### config.mk
export PLATFORM = ihp-sg13g2
export DESIGN_NAME = serial_subtractor
export DESIGN_NICKNAME = d
export VERILOG_FILES = /design/src/rtl/serial_sub_pkg.sv /design/src/rtl/serial_subtractor_fs_cell.sv /design/src/rtl/serial_subtractor.sv
export SDC_FILE = /design/constraint.sdc
export NUM_CORES = 1
export LEC_CHECK = 0
export ABC_AREA = 0
export BUFFER_PORTS_ARGS = -buffer_cell sg13g2_buf_4
export CAP_MARGIN = 30
export CORE_MARGIN = 17
export CORE_UTILIZATION = 55
export DETAILED_ROUTE_END_ITERATION = 7
export PLACE_DENSITY = 0.79
export SKIP_CTS_REPAIR_TIMING = 1
export SYNTH_ARGS = -nofsm -noshare
export SYNTH_HDL_FRONTEND = slang
export SYNTH_SLANG_ARGS = --single-unit
### constraint.sdc
create_clock -name clk -period 2.7 [get_ports clk]
set_input_delay 0.405 -clock clk [delete_from_list [all_inputs] [get_ports clk]]
set_output_delay 0.405 -clock clk [all_outputs]
set_load 0.02 [all_outputs]
### src/rtl/serial_sub_pkg.sv
// serial_sub_pkg
// Shared definitions for the bit-serial subtractor slice: FSM state
// encodings, the default operand width and the bit-counter width helper.
// Optional feature macro used by the design: SERIAL_SUB_SIGNED_EN
// (adds the registered signed-overflow flag).
package serial_sub_pkg;

  localparam int DEFAULT_WIDTH = 8;

  typedef enum logic [1:0] {
    IDLE = 2'd0,
    RUN  = 2'd1,
    DONE = 2'd2
  } state_t;

  // Counter must be able to hold WIDTH itself, hence clog2(WIDTH+1).
  function automatic int cntWidth(input int width);
    return $clog2(width + 1);
  endfunction

endpackage

### src/rtl/serial_subtractor_fs_cell.sv
// half_sub / fs_cell
// Combinational subtractor stages.
//   half_sub : a, b        -> d = a ^ b, bout = ~a & b
//   fs_cell  : a, b, bin   -> d = a ^ b ^ bin,
//                             bout = (~a & b) | (~(a ^ b) & bin)
// fs_cell is built from two half subtractors; the second one subtracts the
// incoming borrow from the first difference, and either stage may borrow.
module half_sub (
  input  logic a,
  input  logic b,
  output logic d,
  output logic bout
);

  assign d    = a ^ b;
  assign bout = ~a & b;

endmodule

module fs_cell (
  input  logic a,
  input  logic b,
  input  logic bin,
  output logic d,
  output logic bout
);

  logic d1;
  logic b1;
  logic b2;

  half_sub hs1 (
    .a    (a),
    .b    (b),
    .d    (d1),
    .bout (b1)
  );

  half_sub hs2 (
    .a    (d1),
    .b    (bin),
    .d    (d),
    .bout (b2)
  );

  // The two half-subtractor borrows are never both set, so OR is exact.
  assign bout = b1 | b2;

endmodule

### src/rtl/serial_subtractor.sv
// serial_subtractor
// Bit-serial WIDTH-bit subtractor, diff = a - b, one bit per clock, LSB
// first, with valid/ready handshakes on both sides.
// Ports:
//   clk, rst_n            clock, asynchronous active-low reset
//   in_valid / in_ready   operand handshake (in_ready only in IDLE)
//   a, b                  minuend / subtrahend
//   out_valid / out_ready result handshake (out_valid only in DONE)
//   diff                  a - b modulo 2^WIDTH, held until the next result
//   borrow_out            1 when a < b (unsigned)
//   overflow              signed overflow, registered only when
//                         SERIAL_SUB_SIGNED_EN is defined, otherwise 0
module serial_subtractor
  import serial_sub_pkg::*;
#(
  parameter int WIDTH = DEFAULT_WIDTH
) (
  input  logic             clk,
  input  logic             rst_n,
  input  logic             in_valid,
  output logic             in_ready,
  input  logic [WIDTH-1:0] a,
  input  logic [WIDTH-1:0] b,
  output logic             out_valid,
  input  logic             out_ready,
  output logic [WIDTH-1:0] diff,
  output logic             borrow_out,
  output logic             overflow
);

  localparam int CNT_W = cntWidth(WIDTH);
  localparam logic [CNT_W-1:0] CNT_LAST = CNT_W'(WIDTH - 1);
  localparam logic [CNT_W-1:0] CNT_ONE  = CNT_W'(1);

  state_t state_q;
  state_t state_d;

  logic [WIDTH-1:0] sa_q;
  logic [WIDTH-1:0] sb_q;
  // Holds the WIDTH-1 low result bits; the final bit is appended on the
  // last RUN edge straight into diff_q.
  logic [WIDTH-2:0] res_q;
  logic             borrow_q;
  logic [CNT_W-1:0] cnt_q;
  logic [WIDTH-1:0] diff_q;
  logic             borrowOut_q;

  logic             bitD;
  logic             bitBout;
  logic [WIDTH-1:0] resNext;
  logic             accept;
  logic             lastBit;

  fs_cell u_fs (
    .a    (sa_q[0]),
    .b    (sb_q[0]),
    .bin  (borrow_q),
    .d    (bitD),
    .bout (bitBout)
  );

  assign resNext = {bitD, res_q};
  assign accept  = (state_q == IDLE) && in_valid;
  assign lastBit = (state_q == RUN) && (cnt_q == CNT_LAST);

  // State register
  always_ff @(posedge clk or negedge rst_n) begin
    if (!rst_n) state_q <= IDLE;
    else        state_q <= state_d;
  end

  // Next-state logic
  always_comb begin
    state_d = state_q;
    case (state_q)
      IDLE:    if (in_valid)  state_d = RUN;
      RUN:     if (lastBit)   state_d = DONE;
      DONE:    if (out_ready) state_d = IDLE;
      default: state_d = IDLE;
    endcase
  end

  // Output decode
  always_comb begin
    in_ready  = 1'b0;
    out_valid = 1'b0;
    case (state_q)
      IDLE:    in_ready  = 1'b1;
      DONE:    out_valid = 1'b1;
      default: ;
    endcase
  end

  // Serial datapath: operand capture, per-bit shift and result register
  always_ff @(posedge clk or negedge rst_n) begin
    if (!rst_n) begin
      sa_q        <= '0;
      sb_q        <= '0;
      res_q       <= '0;
      borrow_q    <= 1'b0;
      cnt_q       <= '0;
      diff_q      <= '0;
      borrowOut_q <= 1'b0;
    end else if (accept) begin
      sa_q     <= a;
      sb_q     <= b;
      borrow_q <= 1'b0;
      cnt_q    <= '0;
    end else if (state_q == RUN) begin
      sa_q     <= {1'b0, sa_q[WIDTH-1:1]};
      sb_q     <= {1'b0, sb_q[WIDTH-1:1]};
      res_q    <= resNext[WIDTH-1:1];
      borrow_q <= bitBout;
      cnt_q    <= cnt_q + CNT_ONE;
      if (lastBit) begin
        diff_q      <= resNext;
        borrowOut_q <= bitBout;
      end
    end
  end

  assign diff       = diff_q;
  assign borrow_out = borrowOut_q;

`ifdef SERIAL_SUB_SIGNED_EN
  logic aMsb_q;
  logic bMsb_q;
  logic overflow_q;

  // Operand sign bits are kept separately because the shift registers lose
  // them; on the last edge bitD is the result sign bit.
  always_ff @(posedge clk or negedge rst_n) begin
    if (!rst_n) begin
      aMsb_q     <= 1'b0;
      bMsb_q     <= 1'b0;
      overflow_q <= 1'b0;
    end else if (accept) begin
      aMsb_q <= a[WIDTH-1];
      bMsb_q <= b[WIDTH-1];
    end else if (lastBit) begin
      overflow_q <= (aMsb_q != bMsb_q) && (bitD != aMsb_q);
    end
  end

  assign overflow = overflow_q;
`else
  assign overflow = 1'b0;
`endif

endmodule

==> results.cfg <==
[cells_and_area]
finish.utilization_pct = 67.8
nFillCells = 238
area_growth_pct = 18.0
antenna_cells = 0
regArea_sq_um = 1910
drive_above_1_share_pct = 25.4
multiInputGateArea_sq_um = 1010
final_net_count = 210

[timing]
worst_pin_slew_ns = 0.222
finalMaxSlewViolations = 0
setup_viol = 0
fin_crit_ns = 1.19
finalCritPeriodShare_pct = 43.9
tns_ns = 0
rsz0062_at_grt = no
holdWs_ns = 0.293
drv_fanout = 0
fmax_ghz = 0.844
slew_headroom_pct = 91.2
finalClockSkew_ns = 0.00368
finalHoldViolations = 0

[hold_path]
hp-start = sa_q[2]
hold_path.class = reg2reg

[power]
combPwrFrac_pct = 26.5
p_leak_nw = 134
power.switching_uw = 481
power_density_nw_per_um2 = 570
power.total_mw = 2.05
swShare_pct = 23.5
power_frac_seq_pct = 61.6
p_int_mw = 1.57
power.share.clock_pct = 11.9
ir_drop_mv = 5.30

[clocking]
path_clk_slew_ns = 0.04
clk_path_buf_depth = 2
cts.sinks = 39
cts_root_buf = buf_4
clock_latency_ns = 0.22
cts_tree = done
h-tree-depth = 3
numCtsBuffers = 9

[detailed_routing]
wl_metal3_microns = 2110
viasPerCell = 6.06
dr.pass1.iters = 4
drt_iter0_drc = 39
routed_wl_microns = 4610
drc = 0
num_vias = 1145
wl_per_cell_microns = 24.4
wl_metal4_microns = 81
ant_nets = 0
wl_metal2_microns = 2420

[global_route]
grt_usage_pct = 6.00
grt_max_degree = 9
grt_pass1_wl_microns = 7680
grt_remaining_overflow = 0
antenna_found_initial = 0
first_global_vias = 1277

[worst_setup_path]
critPathMaxStageDelay_ns = 0.22
worstPathArrival_ns = 1.29
worst_path_most_repeated_cell = buf_1
r2r-start = state_q[0]
crit_chain = nor2_1 > and2_1 > buf_1 > buf_1 > a22oi_1 > nand2_1
critPathCaptureType = flop
cpMaxStageDelayCell = dfrbpq_1
critPathKind = reg2reg
start_kind = flop
cp_max_fo = 8
crit_path_start = state_q[0]
crit_required_ns = 2.80

[synth]
yosys_warnings = 1
synth_nets = 163
synth_cell_types = 23
netlist_instances = 143
seq_area_frac_synth_pct = 62.7
syn_avg_cell_area_sq_um = 21.3
synth_flop_cell = dfrbpq_1
syn_area_sq_um = 3050
synth_seq_cells = 39

[die]
dieHeight_microns = 108
rows = 19
start_util_pct = 57.5
dieArea_sq_um = 11800
die_w_microns = 108
ioPinCount = 32
nWellTaps = 0
core_area_sq_um = 5310

[placed_design]
hpwl_microns = 3590
io_buffers = 30
gp_congestion = 0.499

[status]
status = complete, no violations

[run]
drv_cap = 0
==> through the flow <==
step,cells,worst slack [ns],area (sq um)
2_1_floorplan,143,1.74,3050
3_3_place_gp,179,1.49,3460
3_5_place_dp,179,1.47,3460
4_1_cts,189,1.52,3600
5_1_grt,189,1.37,3600
6_report,189,1.51,3600
==> cells in the mapped netlist, types with 2 or more instances <==
cell / number / area, sq um
a21o_1: 2 / 25.4
nor2_1: 4 / 29.0
dfrbpq_1: 39 / 1910
nand2_1: 36 / 261
buf_8: 3 / 70.8
a22oi_1: 14 / 152
buf_4: 2 / 29.0
xnor2_1: 2 / 29.0
and2_1: 2 / 18.1
mux2_1: 11 / 200
mux2_2: 5 / 99.8
nand3_1: 3 / 27.2
nor2b_1: 2 / 18.1
buf_2: 2 / 18.1
o21ai_1: 8 / 72.6
==> layout make-up <==
class / instances / area share, %
clock inverter: 1 / 0.151
multi-input combinational: 95 / 28.0
tie: 1 / 0.202
sequential: 39 / 53.1
timing repair buffer: 44 / 14.9
clock buffer: 9 / 3.63
==> worst max-delay path: cells and delay by family, from the launching register on <==
kind                   cells  cell delay [ns]
AND/OR/NAND/NOR            3             0.42
buffers and inverters      2             0.35
flip-flops                 1             0.22
AO/OA/AOI/OAI              1             0.09
==> kinds of logic (layout without fill, tap and decap cells) <==
family	count (synthesis)	in the layout	share of synthesized area, %
XOR/XNOR	3	3	1.43
multiplexers	16	16	9.82
AO/OA/AOI/OAI	25	25	8.67
other	1	1	0.238
flip-flops	39	39	62.7
AND/OR/NAND/NOR	51	51	13.1
buffers and inverters	8	54	4.11
==> final timing paths <==
| check | end | slack [ns] | cells after the start |
|---|---|---|---|
| worst min register to register | sa_q[2] | 0.29 | 2 |
| worst min-delay path | sa_q[2] | 0.29 | 2 |
| worst max-delay path | sa_q[1] | 1.51 | 6 |
| max in group asynchronous | sb_q[4] | 1.77 | 3 |
| worst max register to register | sa_q[1] | 1.51 | 6 |
| min in group asynchronous | sa_q[3] | 0.40 | 1 |
==> sequential cells by signal (all words and copies together) (netlist names) <==
signal and count:
state_q 2, diff 8, sb_q 8, borrow_q 1, sa_q 8, res_q 7
cnt_q 4, borrow_out 1
==> cell usage in the layout (no fill, tap or decap), drive strengths merged <==
| cell type | count |
|---|---|
| nor2b | 2 |
| nand3 | 3 |
| mux2 | 16 |
| xnor2 | 2 |
| buf | 53 |
| or2 | 1 |
| nand2b | 2 |
| o21ai | 8 |
| xor2 | 1 |
| and2 | 2 |
| a21oi | 1 |
| a21o | 2 |
| inv | 1 |
| nor2 | 5 |
| dfrbpq | 39 |
| tielo | 1 |
| a22oi | 14 |
| nand2 | 36 |
==> per-layer routing <==
layer | vias up | part of all wire (%) | global-route usage (%)
Metal3 | 14 | 46 | 9.58
Metal4 | 0 | 1.8 | 0
Metal5 | - | 0 | 0
Metal2 | 517 | 53 | 15.2
Metal1 | 614 | - | -
==> power by group through the flow <==
stage | Sequential (mW) | Clock [mW] | Combinational, mW
6_report | 1.26 | 0.244 | 0.543
5_1_grt | 1.29 | 0.272 | 0.600
4_1_cts | 1.27 | 0.249 | 0.549
3_5_place_dp | 1.28 | 0 | 0.546
3_3_place_gp | 1.26 | 0 | 0.532
2_1_floorplan | 1.27 | 0 | 0.374
No activity file was read; power rests on OpenSTA's default activity.
